===== src/rtl/fetch_ctrl_if.sv =====
// Instruction-memory bus between fetch_ctrl and instruction memory.
// Single-outstanding request/grant/response handshake.
interface fetch_ctrl_if #(
   parameter int WIDTH = 32
);

   logic             imem_req_out;
   logic [WIDTH-1:0] imem_addr_out;
   logic             imem_gnt_in;
   logic             imem_rvalid_in;
   logic [31:0]      imem_rdata_in;

   modport master (
      output imem_req_out,
      output imem_addr_out,
      input  imem_gnt_in,
      input  imem_rvalid_in,
      input  imem_rdata_in
   );

   modport slave (
      input  imem_req_out,
      input  imem_addr_out,
      output imem_gnt_in,
      output imem_rvalid_in,
      output imem_rdata_in
   );

endinterface


===== src/rtl/fetch_ctrl.sv =====
// fetch_ctrl: IF-stage sequencing controller.
// Selects the next PC, runs a single-outstanding request to instruction
// memory, and presents fetched instructions to decode through a one-entry
// output register with stall back-pressure. Redirects flush in-flight and
// buffered instructions.
// Optional feature macro: FETCH_MISALIGN_TRAP_EN (misaligned redirect holds
// the PC and pulses misalign_out instead of aligning the target).
module fetch_ctrl #(
   parameter int               WIDTH    = 32,
   parameter logic [WIDTH-1:0] RESET_PC = '0
) (
   input  logic               clk_in,
   input  logic               rst_in,
   input  logic [WIDTH-1:0]   pc_current_in,
   input  logic [WIDTH-1:0]   pc_plus4_in,
   output logic [WIDTH-1:0]   pc_next_out,
   input  logic               redirect_in,
   input  logic [WIDTH-1:0]   redirect_pc_in,
   input  logic               stall_in,
   fetch_ctrl_if.master       imem,
   output logic               instr_valid_out,
   output logic [31:0]        instr_out,
   output logic [WIDTH-1:0]   instr_pc_out,
   output logic               misalign_out
);

   typedef enum logic [1:0] {
      IDLE,
      REQ,
      WAIT
   } state_t;

   state_t           state_q;
   state_t           state_d;
   logic             kill_q;
   logic [WIDTH-1:0] req_pc_q;

   logic             slot_free;
   logic             redirect_act;
   logic             req;
   logic             grant;
   logic             resp;
   logic             load;
   logic             consume;
   logic [WIDTH-1:0] redirect_target;

   assign slot_free     = !instr_valid_out || !stall_in;
   assign redirect_act  = redirect_in && (state_q != IDLE);
   assign grant         = req && imem.imem_gnt_in;
   assign resp          = (state_q == WAIT) && imem.imem_rvalid_in;
   assign load          = resp && !kill_q && !redirect_in;
   assign consume       = instr_valid_out && !stall_in;

   assign imem.imem_req_out  = req;
   assign imem.imem_addr_out = pc_current_in;

`ifdef FETCH_MISALIGN_TRAP_EN
   logic misaligned;
   assign misaligned      = (redirect_pc_in[1:0] != 2'b00);
   assign redirect_target = misaligned ? pc_current_in : redirect_pc_in;
`else
   assign redirect_target = redirect_pc_in & ~{{(WIDTH-2){1'b0}}, 2'b11};
`endif

   // State register: reset parks the controller in IDLE, abandoning any request
   always_ff @(posedge clk_in) begin
      if (rst_in) begin
         state_q <= IDLE;
      end else begin
         state_q <= state_d;
      end
   end

   // Next-state logic: a redirect in REQ suppresses the request so we stay put
   always_comb begin
      state_d = state_q;
      case (state_q)
         IDLE:    state_d = REQ;
         REQ:     if (grant) state_d = WAIT;
         WAIT:    if (imem.imem_rvalid_in) state_d = REQ;
         default: state_d = IDLE;
      endcase
   end

   // Outputs: request gating and PC select (reset > redirect > advance > hold)
   always_comb begin
      req         = 1'b0;
      pc_next_out = pc_current_in;
      if (rst_in) begin
         pc_next_out = RESET_PC;
      end else begin
         if (state_q == REQ) begin
            req = slot_free && !redirect_in;
         end
         if (redirect_act) begin
            pc_next_out = redirect_target;
         end else if (grant) begin
            pc_next_out = pc_plus4_in;
         end
      end
   end

   // Request bookkeeping: remember the granted PC and whether to drop its response
   always_ff @(posedge clk_in) begin
      if (rst_in) begin
         kill_q   <= 1'b0;
         req_pc_q <= '0;
      end else begin
         if (grant) begin
            req_pc_q <= pc_current_in;
         end
         if (resp) begin
            kill_q <= 1'b0;
         end else if (redirect_in && (state_q == WAIT)) begin
            kill_q <= 1'b1;
         end
      end
   end

   // Output register: redirect flushes even under stall, load wins over consume
   always_ff @(posedge clk_in) begin
      if (rst_in) begin
         instr_valid_out <= 1'b0;
         instr_out       <= '0;
         instr_pc_out    <= '0;
      end else begin
         if (load) begin
            instr_out    <= imem.imem_rdata_in;
            instr_pc_out <= req_pc_q;
         end
         if (redirect_act) begin
            instr_valid_out <= 1'b0;
         end else if (load) begin
            instr_valid_out <= 1'b1;
         end else if (consume) begin
            instr_valid_out <= 1'b0;
         end
      end
   end

`ifdef FETCH_MISALIGN_TRAP_EN
   // Misalign flag: one-cycle pulse after a misaligned redirect
   always_ff @(posedge clk_in) begin
      if (rst_in) begin
         misalign_out <= 1'b0;
      end else begin
         misalign_out <= redirect_act && misaligned;
      end
   end
`else
   assign misalign_out = 1'b0;
`endif

endmodule


===== src/flat_wrapper.sv =====
// flat-port wrapper written by rule: the top's interface ports become plain ports
module fetch_ctrl_flat 
#(
   parameter int               WIDTH    = 32,
   parameter logic [WIDTH-1:0] RESET_PC = '0
)
  (clk_in, rst_in, pc_current_in, pc_plus4_in, pc_next_out, redirect_in, redirect_pc_in, stall_in, instr_valid_out, instr_out, instr_pc_out, misalign_out, imem_imem_req_out, imem_imem_addr_out, imem_imem_gnt_in, imem_imem_rvalid_in, imem_imem_rdata_in);
  fetch_ctrl_if #(.WIDTH(WIDTH)) imem_i ();
  input  logic clk_in;
  input  logic rst_in;
  input  logic [WIDTH-1:0] pc_current_in;
  input  logic [WIDTH-1:0] pc_plus4_in;
  output logic [WIDTH-1:0] pc_next_out;
  input  logic redirect_in;
  input  logic [WIDTH-1:0] redirect_pc_in;
  input  logic stall_in;
  output logic instr_valid_out;
  output logic [31:0] instr_out;
  output logic [WIDTH-1:0] instr_pc_out;
  output logic misalign_out;
  output wire logic [$bits(imem_i.imem_req_out)-1:0] imem_imem_req_out;
  output wire logic [$bits(imem_i.imem_addr_out)-1:0] imem_imem_addr_out;
  input wire logic [$bits(imem_i.imem_gnt_in)-1:0] imem_imem_gnt_in;
  input wire logic [$bits(imem_i.imem_rvalid_in)-1:0] imem_imem_rvalid_in;
  input wire logic [$bits(imem_i.imem_rdata_in)-1:0] imem_imem_rdata_in;
  assign imem_imem_req_out = imem_i.imem_req_out;
  assign imem_imem_addr_out = imem_i.imem_addr_out;
  assign imem_i.imem_gnt_in = imem_imem_gnt_in;
  assign imem_i.imem_rvalid_in = imem_imem_rvalid_in;
  assign imem_i.imem_rdata_in = imem_imem_rdata_in;
  fetch_ctrl #(.WIDTH(WIDTH), .RESET_PC(RESET_PC)) u_core (.clk_in(clk_in), .rst_in(rst_in), .pc_current_in(pc_current_in), .pc_plus4_in(pc_plus4_in), .pc_next_out(pc_next_out), .redirect_in(redirect_in), .redirect_pc_in(redirect_pc_in), .stall_in(stall_in), .imem(imem_i), .instr_valid_out(instr_valid_out), .instr_out(instr_out), .instr_pc_out(instr_pc_out), .misalign_out(misalign_out));
endmodule

===== config.mk =====
export PLATFORM = asap7
export DESIGN_NAME = fetch_ctrl_flat
export DESIGN_NICKNAME = d
export VERILOG_FILES = /design/src/rtl/fetch_ctrl_if.sv /design/src/rtl/fetch_ctrl.sv /design/src/flat_wrapper.sv
export SDC_FILE = /design/constraint.sdc
export NUM_CORES = 1
export LEC_CHECK = 0
export ABC_AREA = 0
export BUFFER_PORTS_ARGS = -buffer_cell BUFx2_ASAP7_75t_R
export CELL_PAD_IN_SITES_DETAIL_PLACEMENT = 1
export CELL_PAD_IN_SITES_GLOBAL_PLACEMENT = 2
export CORE_ASPECT_RATIO = 1.4
export CORE_MARGIN = 3
export CORE_UTILIZATION = 29
export CORNER = TC
export CTS_CLUSTER_DIAMETER = 30
export DETAILED_ROUTE_END_ITERATION = 16
export PLACE_DENSITY = 0.82
export SLEW_MARGIN = 25
export SYNTH_ARGS = -nofsm -noshare
export SYNTH_HDL_FRONTEND = slang
export SYNTH_SLANG_ARGS = --single-unit
export TNS_END_PERCENT = 30

===== constraint.sdc =====
# times in ps, capacitances in fF
create_clock -name clk_in -period 325 [get_ports clk_in]
set_clock_uncertainty 15 [all_clocks]
set_input_delay 16.25 -clock clk_in [delete_from_list [all_inputs] [get_ports clk_in]]
set_output_delay 16.25 -clock clk_in [all_outputs]
set_load 5 [all_outputs]

# --- Word level (Yosys, flattened, before mapping) ---
# Index checks and enable logic that the tools add are counted.
totals:
  mem_bits_rw: 0
  rom_bits: 0
  latchBits: 0
  memories: 0
  elab_cells: 39
  input_bits: 134
  out_inout_bits: 131
  register_bits: 100
classes:
  multipliers: 0
  bitwise_logic: 0
  n_reduce_logical: 19
  eq_ne: 4
  order_cmp: 0
  n_div: 0
  muxes: 10
  addsub: 0
  shift: 0
op_table:
  columns: ["operator", "count"]
  rows:
  - ["$mux 32", 3]
  - ["$logic_and 1x1->1", 8]
  - ["$pmux 2 s3", 1]
  - ["$logic_not 1->1", 4]
  - ["$mux 1", 4]
  - ["$mux 2", 2]
  - ["$reduce_bool 2->1", 2]
  - ["$reduce_or 2->1", 2]
  - ["$eq 2x1->1 const B", 1]
  - ["$eq 2x2->1 const B", 1]
  - ["$logic_not 2->1", 1]
  - ["$ne 2x1->1 const B", 1]
  - ["$ne 2x2->1 const B", 1]
  - ["$reduce_and 2->1", 1]
  - ["$logic_or 1x1->1", 1]

# --- Depth between registers and ports, before layout ---
# Gate-level depths: netlist of run 1.
depth:
  ltp_word: 9
  depth_mapped: 6
  depth_no_buf: 4

# --- Worst setup path after synthesis of run 1 ---
# OpenSTA, ideal clock, no wires.
synth_timing:
  kind: "reg2out"
  startpoint: "reg u_core.state_q[0]"
  endpoint: "out pc_next_out[25]"
  arrival_time_ps: 235.2
  required_ps: 293.8
  n_path_buf: 1
  slack_ps: 58.5
  stages_incl_launch_ff: 6
  cell_sequence: "DFFHQNx1 -> INVx3 -> AND4x2 -> BUFx3 -> AND5x1 -> AO221x2"
synth_between:
  elab_chain_len: 7
  elab_cells_between_ends: 9
  classes_between: "eq/ne: 1; mux: 5; reduce/logical: 3"
synth_rtl:
  columns: ["element", "line", "source"]
  rows:
  - ["from (decl)", "fetch_ctrl.sv:33", "state_t state_q;"]
  - ["from (signal assigned)", "fetch_ctrl.sv:70", "state_q <= state_d;"]
  - ["$eq 2x1->1", "fetch_ctrl.sv:92", "if (state_q == REQ) begin"]
  - ["$mux 1", "fetch_ctrl.sv:92", null]
  - ["$mux 1", "fetch_ctrl.sv:89", "if (rst_in) begin"]
  - ["$logic_and 1x1->1", "fetch_ctrl.sv:49", "assign grant = req && imem.imem_gnt_in;"]
  - ["$mux 32", "fetch_ctrl.sv:97", "end else if (grant) begin"]
  - ["$mux 32 (*)", "fetch_ctrl.sv:95", "if (redirect_act) begin"]
  - ["$mux 32 (*)", "fetch_ctrl.sv:89", null]
  - ["to (decl)", "flat_wrapper.sv:13", "output logic [WIDTH-1:0] pc_next_out;"]
# Mark *: on every way between the ends. The rest lies on a longest branch, timed or not.

# --- Worst setup path in the final report of run 1 ---
layout_timing:
  startpoint: "reg u_core.state_q[1]"
  endpoint: "out pc_next_out[25]"
# Same word-level chain as after synthesis.

==> impl_metrics.tcl, run 1 <==
set metrics [dict create \
    ios 265 \
    slew_headroom_pct 55.0 \
    ys_types 26 \
    avgSynthCellArea_um2 0.128 \
    grt_use_m4_pct 4.97 \
    drtIter0Drc 129 \
    status "finished, violations left" \
    cts_tree "done" \
    postRouteAntennaNets 0 \
    failed_checks "negative setup slack" \
    firstDrtPassIters 3 \
    fillers 1681 \
    layout_commonest_cell "BUFx2" \
    fmax_mhz 2800 \
    start_kind "flop" \
    final_cell_mix "BUFx2, DFFHQNx1, OA211x2, INVx1, AND3x1" \
    areaGrowthSynthToFinish_pct 51.5 \
    die_y_um 24.7 \
    n_antenna_cell 0 \
    final_nets 1086 \
    r2r.worst_path.cells 7 \
    seq_area_frac_synth_pct 40.2 \
    crit_buf_inv 3 \
    ir_worst_vdd_uv 2480 \
    place_area_um2 90.9 \
    crit_fanout 6 \
    synth_area_um2 72.6 \
    hold_start "pc_current_in[31]" \
    cp.arrival_ps 326 \
    setup_viol_count_final 32 \
    clockBufferDepth 2 \
    dp_hpwl_um 2140 \
    h-tree-depth 3 \
    grtUsageTotal_pct 7.46 \
    placementRows 68 \
    fin_ws_ps -31.9 \
    rsz0062_at_grt "yes" \
    io_buffers 261 \
    stdcell_count 1092 \
    numCtsBuffers 9 \
    r2r_setup_slack_ps 9 \
    global_route.usage.m2_pct 13.5 \
    initial_core_util_pct 29.6 \
    ys_warn_count 1 \
    m3_usage_pct 14.5 \
    hold_viol_final 0 \
    yosys_register_bits 100 \
    crit_required_ps 294 \
    synth_top_area_share_pct 40.2 \
    regArea_um2 29.2 \
    hold_path_depth 4 \
    viasPerCell 6.56 \
    critPathLaunch "u_core.state_q[1]" \
    place_inst 895 \
    period_share_pct 110 \
    final_max_slew_viol_count 0 \
    synth_top_area_cell "DFFHQNx1" \
    place.gp.congestion 0.545 \
    cp_cell_sequence "BUFx3 > NAND2x2 > NAND2x2 > BUFx6f > AND5x1 > AO221x2 > BUFx6f" \
    cpPeakStageDelay_ps 73 \
    clkLatencyLatePin_ps 69 \
    grt_pass1_wl_um 4340 \
    clock-sinks 100 \
    clkTransAtPathRegs_ps 30 \
    grt_max_degree 98 \
    die_area_um2 479 \
    grt_pass1_vias 7007 \
    syn_inst 569 \
    max_slew.worst_pin.slew_ps 144 \
    min_to "u_core.req_pc_q[31]" \
    wl_um 3070 \
    reg2reg_from "u_core.state_q[0]" \
    vias 7163 \
    r2r-end "u_core.req_pc_q[20]" \
    cts-root-buf "BUFx4" \
    drc 0 \
    grt_overflow 0 \
    power_leakage_nw 113 \
    wire_per_inst_um 2.81 \
    endpoint_kind "output port" \
    path_delay_family "simple AND/OR/NAND/NOR gates" \
    grt.busiest_layer "M3" \
    drive_above_1_share_pct 66.5 \
    cpMaxStageDelayCell "DFFHQNx1" \
    pre_cts_ws_ps 36.2 \
    fin_hold_ws_ps 4.97 \
    power_density_nw_per_um2 7310 \
    postLayoutCellArea_um2 110 \
    path_class "flop to output port" \
    core_um2 245 \
    die_x_um 19.4 \
    postSynthNetCount 703 \
    cap_violations 0 \
    multi_input_area_um2 35.0 \
    synth_area_leaders "DFFHQNx1, OA211x2, BUFx2" \
    hold_class "input pin to flop" \
    fin_crit_ps 357 \
]
==> kinds of logic after synthesis <==
family | Yosys count | synth area share (%)
other | 1 | 0.0603
flip-flops | 100 | 40.2
buffers and inverters | 159 | 13.6
AND/OR/NAND/NOR | 140 | 17.8
AO/OA/AOI/OAI | 169 | 28.3
==> registers in the layout, summed over array words and instances (netlist names) <==
name	flops
u_core.kill_q	1
u_core.instr_out	32
u_core.state_q	2
u_core.req_pc_q	32
u_core.instr_pc_out	32
u_core.instr_valid_out	1
==> where the power goes <==
group / leakage, nW / switching (mW) / internal [mW] / total, mW
Sequential: 22.0 / 0.00463 / 0.370 / 0.374
Combinational: 88.3 / 0.0981 / 0.0980 / 0.196
Clock: 2.54 / 0.130 / 0.102 / 0.233
==> routing by layer <==
| layer | part of all wire (%) | vias up | routed length, um |
|---|---|---|---|
| M2 | 33 | 3833 | 1010 |
| M3 | 45 | 435 | 1380 |
| M1 | - | 2740 | - |
| M5 | 7.7 | 4 | 237 |
| M6 | 0 | 0 | 0 |
| M4 | 14 | 151 | 443 |
| M7 | 0 | - | 0 |
==> cells in the mapped netlist, drive strengths merged <==
cell type / n
OA21: 6
AND2: 3
OR5: 1
OA211: 97
AO32: 1
AO221: 30
DFFHQN: 100
AND4: 1
OR3: 1
TIELO: 1
INV: 72
AO21: 2
BUF: 87
AND3: 54
AND5: 12
NAND2: 35
OR2: 32
OR4: 1
OAI21: 33
==> layout make-up <==
cell class	instances	area share, %
multi-input combinational	309	31.8
tap	136	3.61
inverter	72	2.92
timing repair buffer	459	33.1
clock buffer	12	1.49
tie	1	0.0398
clock inverter	3	0.464
sequential	100	26.5
==> worst max-delay path by stage <==
stage / endpoint / slack, ps / cells after the start
global route: pc_next_out[9] / -46 / 7
finish: pc_next_out[25] / -32 / 7
CTS: pc_next_out[25] / -34 / 7
detailed placement: u_core.req_pc_q[20] / 36 / 5
global placement: pc_next_out[9] / 39 / 5
floorplan: pc_next_out[25] / 59 / 5
==> per-stage QoR <==
| step | power [mW] | utilization, % | setup TNS [ps] |
|---|---|---|---|
| 2_1_floorplan | 0.484 | - | 0 |
| 3_3_place_gp | 0.537 | 37.1 | 0 |
| 3_5_place_dp | 0.538 | 37.1 | 0 |
| 4_1_cts | 0.808 | 44.8 | -961 |
| 5_1_grt | 0.826 | 44.9 | -1324 |
| 6_report | 0.803 | 44.9 | -839 |
==> worst min-delay path, stage by stage <==
cell and delay, ps:
BUFx2 15, BUFx2 22, BUFx2 21, OA211x2 30
==> timing repair <==
item                                    in CTS  in global routing
endpoints found under the setup margin      32                 37
setup buffers                                5                  0
resized for setup                           83                  3
hold endpoints to repair                    68                  2
cloned                                       8                  0
hold buffers                               167                  2
pin swaps                                   15                  5
Note: power is estimated with default switching activity, not from simulation.
==> run 2, diff against run 1 <==
--- a/constraint.sdc
+++ b/constraint.sdc
@@ -3,4 +3,4 @@
 set_clock_uncertainty 15 [all_clocks]
 set_input_delay 16.25 -clock clk_in [delete_from_list [all_inputs] [get_ports clk_in]]
 set_output_delay 16.25 -clock clk_in [all_outputs]
-set_load 5 [all_outputs]
+set_load 10 [all_outputs]
==> run 2 against run 1 <==
The flow still finishes with violations (negative setup slack). Hold slack better by 7.2 ps. Non-clock buffer count grew 6. Sequential share of layout area shrank 0.34 points. Die area stayed put. Critical path type unchanged. Count of clock-buffer cells in the layout unchanged. Via count shrank 0.14%. Clock power is 17% higher. Worst setup slack got worse by 3.9 ps. Power grew 10%.
==> impl_metrics.tcl, run 2 (synthesis results as in run 1) <==
set metrics [dict create \
    endpoint_kind "output port" \
    cts-root-buf "BUFx4" \
    hold_class "input pin to flop" \
    min_to "u_core.state_q[1]" \
    drc 0 \
    path_class "flop to output port" \
    setup_viol_count_final 32 \
    period_share_pct 111 \
    clockBufferDepth 2 \
    wirelength_m2_um 990 \
    postLayoutCellArea_um2 111 \
    wl_m3_um 1370 \
    layout_commonest_cell "BUFx2" \
    vias 7153 \
    rsz0062_at_grt "yes" \
    fin_ws_ps -35.8 \
    reg2reg_from "u_core.state_q[0]" \
    start_kind "flop" \
    areaGrowthSynthToFinish_pct 53.4 \
    placementRows 68 \
    place.gp.congestion 0.548 \
    clkLatencyLatePin_ps 70 \
    grt_pass1_wl_um 4250 \
    hold_viol_final 0 \
    cap_violations 0 \
    critPathLaunch "u_core.state_q[0]" \
    initial_core_util_pct 29.6 \
    final_nets 1092 \
    failed_checks "negative setup slack" \
    viasPerCell 6.51 \
    final_max_slew_viol_count 0 \
    fillers 1698 \
    power_density_nw_per_um2 7940 \
    h-tree-depth 3 \
    place_area_um2 90.8 \
    ir_worst_vdd_uv 2520 \
    fmax_mhz 2770 \
    status "finished, violations left" \
    drtIter0Drc 163 \
    reg.largest.list "u_core.instr_out x32, u_core.instr_pc_out x32, u_core.req_pc_q x32" \
    die_y_um 24.7 \
    max_slew.worst_pin.slew_ps 126 \
    fin_hold_ws_ps 12.1 \
    io_buffers 261 \
    r2r-end "u_core.req_pc_q[12]" \
    cts_tree "done" \
    postRouteAntennaNets 0 \
    grt_overflow 0 \
    fin_crit_ps 361 \
    hold_start "imem_imem_gnt_in" \
    place_inst 896 \
    die_x_um 19.4 \
    r2r.worst_path.cells 7 \
    core_um2 245 \
    numCtsBuffers 9 \
    n_antenna_cell 0 \
    m4_length_um 431 \
    slew_headroom_pct 60.7 \
    r2r_setup_slack_ps 5 \
    crit_required_ps 294 \
    drive_above_1_share_pct 65.9 \
    stdcell_count 1099 \
    firstDrtPassIters 4 \
    grtUsageTotal_pct 7.26 \
    ios 265 \
    power_leakage_nw 117 \
    grt_max_degree 67 \
    clock-sinks 100 \
    clkTransAtPathRegs_ps 33 \
    grt_pass1_vias 7051 \
    dp_hpwl_um 2140 \
    final_cell_mix "BUFx2, DFFHQNx1, OA211x2, INVx1, AND3x1" \
    wl_um 3020 \
    wire_per_inst_um 2.75 \
    hold_path_depth 5 \
    tns_ps -965 \
    die_area_um2 479 \
    cp.arrival_ps 330 \
    crit_fanout 12 \
]
==> run 2: cell types whose count changed in the layout (fill, tap and decap cells not counted), sizes merged <==
cell and delta:
INV -1, CKINVDC +2, BUF +6
==> run 2: cell type report <==
| class | instances | area (um^2) | area share, % |
|---|---|---|---|
| clock buffer | 12 | 2.00 | 1.79 |
| clock inverter | 4 | 1.04 | 0.930 |
| inverter | 72 | 3.21 | 2.88 |
| multi-input combinational | 309 | 33.7 | 30.3 |
| sequential | 100 | 29.2 | 26.2 |
| tap | 136 | 3.97 | 3.56 |
| tie | 1 | 0.0437 | 0.0393 |
| timing repair buffer | 465 | 38.2 | 34.3 |
==> run 2: layer usage <==
metal | global-route usage (%) | vias to the layer above | share of wire, %
M1 | - | 2753 | -
M2 | 12.6 | 3813 | 33
M3 | 14.2 | 428 | 45
M4 | 5.22 | 159 | 14
M5 | 3.76 | 0 | 7.7
M6 | 0 | 0 | 0
M7 | 0 | - | 0
==> run 2: power by group <==
group,internal (mW),leakage (nW),total [mW],switching [mW]
clock network,0.133,3.39,0.272,0.139
registers,0.369,22.0,0.374,0.00463
logic,0.106,91.6,0.238,0.132
total,0.608,117,0.884,0.276
==> run 2: worst max-delay path, stage by stage (launching register included) <==
cell,delay (ps)
DFFHQNx1,70
INVx3,14
AND4x2,50
NAND2x2,18
BUFx6f,24
BUFx6f,22
AO221x2,37
BUFx6f,24
==> run 2: worst max-delay path by stage <==
stage / to / slack, ps / cells after the start
global route: pc_next_out[3] / -48 / 7
finish: pc_next_out[3] / -36 / 7
detailed placement: pc_next_out[9] / 20 / 6
floorplan: pc_next_out[10] / 41 / 5
global placement: pc_next_out[9] / 21 / 6
CTS: pc_next_out[21] / -36 / 6
==> run 2: metrics by stage <==
| step | setup slack (ps) | utilization, % | total power, mW |
|---|---|---|---|
| floorplan | 41.5 | - | 0.519 |
| global placement | 20.5 | 37.1 | 0.572 |
| detailed placement | 19.8 | 37.1 | 0.572 |
| CTS | -36.4 | 44.9 | 0.886 |
| global route | -48.2 | 45.5 | 0.909 |
| finish | -35.8 | 45.5 | 0.884 |
==> run 2: timing repair <==
| item | 4_1_cts | 5_1_grt |
|---|---|---|
| endpoints found under the setup margin | 33 | 42 |
| setup buffers | 5 | 6 |
| endpoints found under the hold margin | 68 | 0 |
| pin swaps | 1 | 7 |
| hold buffers | 172 | 0 |
| resized for setup | 110 | 13 |
| gates cloned | 1 | 5 |
==> run 3, diff against run 2 <==
--- a/config.mk
+++ b/config.mk
@@ -11,11 +11,11 @@
 export CELL_PAD_IN_SITES_GLOBAL_PLACEMENT = 2
 export CORE_ASPECT_RATIO = 1.4
 export CORE_MARGIN = 3
-export CORE_UTILIZATION = 29
+export CORE_UTILIZATION = 31
 export CORNER = TC
 export CTS_CLUSTER_DIAMETER = 30
 export DETAILED_ROUTE_END_ITERATION = 16
-export PLACE_DENSITY = 0.82
+export PLACE_DENSITY = 0.86
 export SLEW_MARGIN = 25
 export SYNTH_ARGS = -nofsm -noshare
 export SYNTH_HDL_FRONTEND = slang
==> constraint.sdc (replaced) <==
# times in ps, capacitances in fF
create_clock -name clk_in -period 460 [get_ports clk_in]
set_clock_uncertainty 15 [all_clocks]
set_input_delay 23 -clock clk_in [delete_from_list [all_inputs] [get_ports clk_in]]
set_output_delay 23 -clock clk_in [all_outputs]
set_load 10 [all_outputs]
==> run 3 against run 2 <==
The run now ends clean. Flip-flop and latch count did not move. Critical path depth fell by 1. Core utilization decreased by 2.1 points. Critical path type unchanged.
==> impl_metrics.tcl, run 3 (synthesis results as in run 1) <==
set metrics [dict create \
    status "finished clean" \
    initial_core_util_pct 31.6 \
    endpoint_kind "output port" \
    ir_worst_vdd_uv 1610 \
    post-route-util_pct 43.4 \
    period_share_pct 93.6 \
    hold_start "pc_current_in[0]" \
    firstDrtPassIters 4 \
    reg2reg_from "u_core.state_q[1]" \
    wl_um 2880 \
    r2r.worst_path.cells 6 \
    clkLatencyLatePin_ps 69 \
    cap_violations 0 \
    r2r_setup_slack_ps 140 \
    clock-sinks 100 \
    final_cell_mix "BUFx2, DFFHQNx1, OA211x2, INVx1, AND3x1" \
    cts_tree "done" \
    final_max_slew_viol_count 0 \
    reg.largest.list "u_core.instr_out x32, u_core.instr_pc_out x32, u_core.req_pc_q x32" \
    viasPerCell 6.73 \
    cp.arrival_ps 392 \
    crit_required_ps 422 \
    cpPeakStageDelay_ps 84 \
    place_inst 887 \
    wire_per_inst_um 2.85 \
    drtIter0Drc 201 \
    hold_path_depth 4 \
    vias 6798 \
    tns_ps 0 \
    hold_viol_final 0 \
    path_delay_family "simple AND/OR/NAND/NOR gates" \
    layout_commonest_cell "BUFx2" \
    drive_above_1_share_pct 62.4 \
    min_to "u_core.req_pc_q[0]" \
    slew_headroom_pct 45.5 \
    grt_max_degree 73 \
    crit_buf_inv 2 \
    ios 265 \
    fin_crit_ps 430 \
    start_kind "flop" \
    grt_pass1_vias 6620 \
    n_antenna_cell 0 \
    die_x_um 18.9 \
    cp_common_cell "NAND2x1" \
    die_y_um 24.1 \
    cpMaxStageDelayCell "DFFHQNx1" \
    cp_cell_sequence "NAND2x1 > NAND2x1 > BUFx6f > AND5x1 > AO221x2 > BUFx2" \
    dp_hpwl_um 2140 \
    power_leakage_nw 98.0 \
    fmax_mhz 2320 \
    max_slew.worst_pin.slew_ps 174 \
    placementRows 66 \
    cts-root-buf "BUFx4" \
    cts_setup_buffers 0 \
    setup_viol_count_final 0 \
    grt_pass1_wl_um 4150 \
    clockBufferDepth 2 \
    core_um2 230 \
    place.gp.congestion 0.525 \
    r2r-end "u_core.req_pc_q[3]" \
    final_nets 1007 \
    power.total_mw 0.566 \
    io_buffers 261 \
    numCtsBuffers 9 \
    crit_fanout 30 \
    fin_hold_ws_ps 5.21 \
    drc 0 \
    rsz0062_at_grt "no" \
    hold_class "input pin to flop" \
    die_area_um2 456 \
    h-tree-depth 3 \
    power_density_nw_per_um2 5670 \
    path_class "flop to output port" \
    areaGrowthSynthToFinish_pct 37.5 \
    clkTransAtPathRegs_ps 31 \
    grtUsageTotal_pct 7.42 \
    grt_overflow 0 \
    postRouteAntennaNets 0 \
    fillers 1571 \
    stdcell_count 1010 \
]
==> run 3: cell types whose count changed in the layout (fill, tap and decap cells not counted), moves of 2 or more <==
cell | previous run | this run
BUFx12f | 4 | 0
BUFx2 | 400 | 368
BUFx24 | 2 | 0
BUFx3 | 13 | 7
BUFx4f | 3 | 1
BUFx6f | 44 | 5
CKINVDCx5p33 | 2 | 0
INVx6 | 0 | 2
==> run 3: cell type report <==
class                      instances  area (um^2)  area share, %
tie                                1       0.0437         0.0438
multi-input combinational        309         33.5           33.5
tap                              132         3.85           3.86
timing repair buffer             380         28.2           28.2
sequential                       100         29.2           29.2
inverter                          72         3.21           3.21
clock buffer                      12         1.44           1.45
clock inverter                     4        0.452          0.453
==> run 3: what timing repair did <==
action                                 4_1_cts  5_1_grt
endpoints found under the hold margin       68        5
hold buffers                               102        5
gates resized for setup                      0        0
setup endpoints to repair                    0        0
==> run 3: worst max path at each step <==
stage | from | end | slack, ps | depth (start not counted)
6_report | u_core.state_q[0] | pc_next_out[25] | 30 | 6
3_5_place_dp | u_core.state_q[0] | pc_next_out[20] | 109 | 6
4_1_cts | u_core.state_q[0] | pc_next_out[20] | 29 | 6
3_3_place_gp | u_core.state_q[0] | pc_next_out[20] | 110 | 6
2_1_floorplan | u_core.state_q[0] | pc_next_out[10] | 170 | 5
5_1_grt | u_core.state_q[0] | pc_next_out[28] | 10 | 6
==> run 3: power by group <==
| group | switching, mW | leakage [nW] | internal [mW] | total, mW |
|---|---|---|---|---|
| Combinational | 0.0875 | 73.6 | 0.0545 | 0.142 |
| Clock | 0.0957 | 2.41 | 0.0637 | 0.159 |
| Sequential | 0.00353 | 22.0 | 0.261 | 0.265 |
| Total | 0.187 | 98.0 | 0.379 | 0.566 |
==> run 3: worst register-to-register path, delay by kind of cell, from the launching register on <==
| kind | cells | stage delay [ps] |
|---|---|---|
| AND/OR/NAND/NOR | 1 | 49 |
| AO/OA/AOI/OAI | 2 | 67 |
| buffers and inverters | 3 | 106 |
| flip-flops | 1 | 74 |
==> run 3: per-stage QoR <==
| stage | cell area, um^2 | setup slack, ps |
|---|---|---|
| 2_1_floorplan | 72.6 | 170 |
| 3_3_place_gp | 90.1 | 110 |
| 3_5_place_dp | 90.1 | 109 |
| 4_1_cts | 99.4 | 28.8 |
| 5_1_grt | 99.8 | 10.4 |
| 6_report | 99.8 | 29.6 |
==> run 3: per-layer routing <==
layer | GRT usage [%] | part of all wire (%) | routed length (um) | up-vias
M2 | 13.0 | 32 | 920 | 3566
M7 | 0 | 0 | 0 | -
M1 | - | - | - | 2583
M3 | 13.8 | 43 | 1240 | 474
M5 | 4.74 | 11 | 312 | 0
M4 | 5.28 | 14 | 409 | 175
M6 | 0 | 0 | 0 | 0
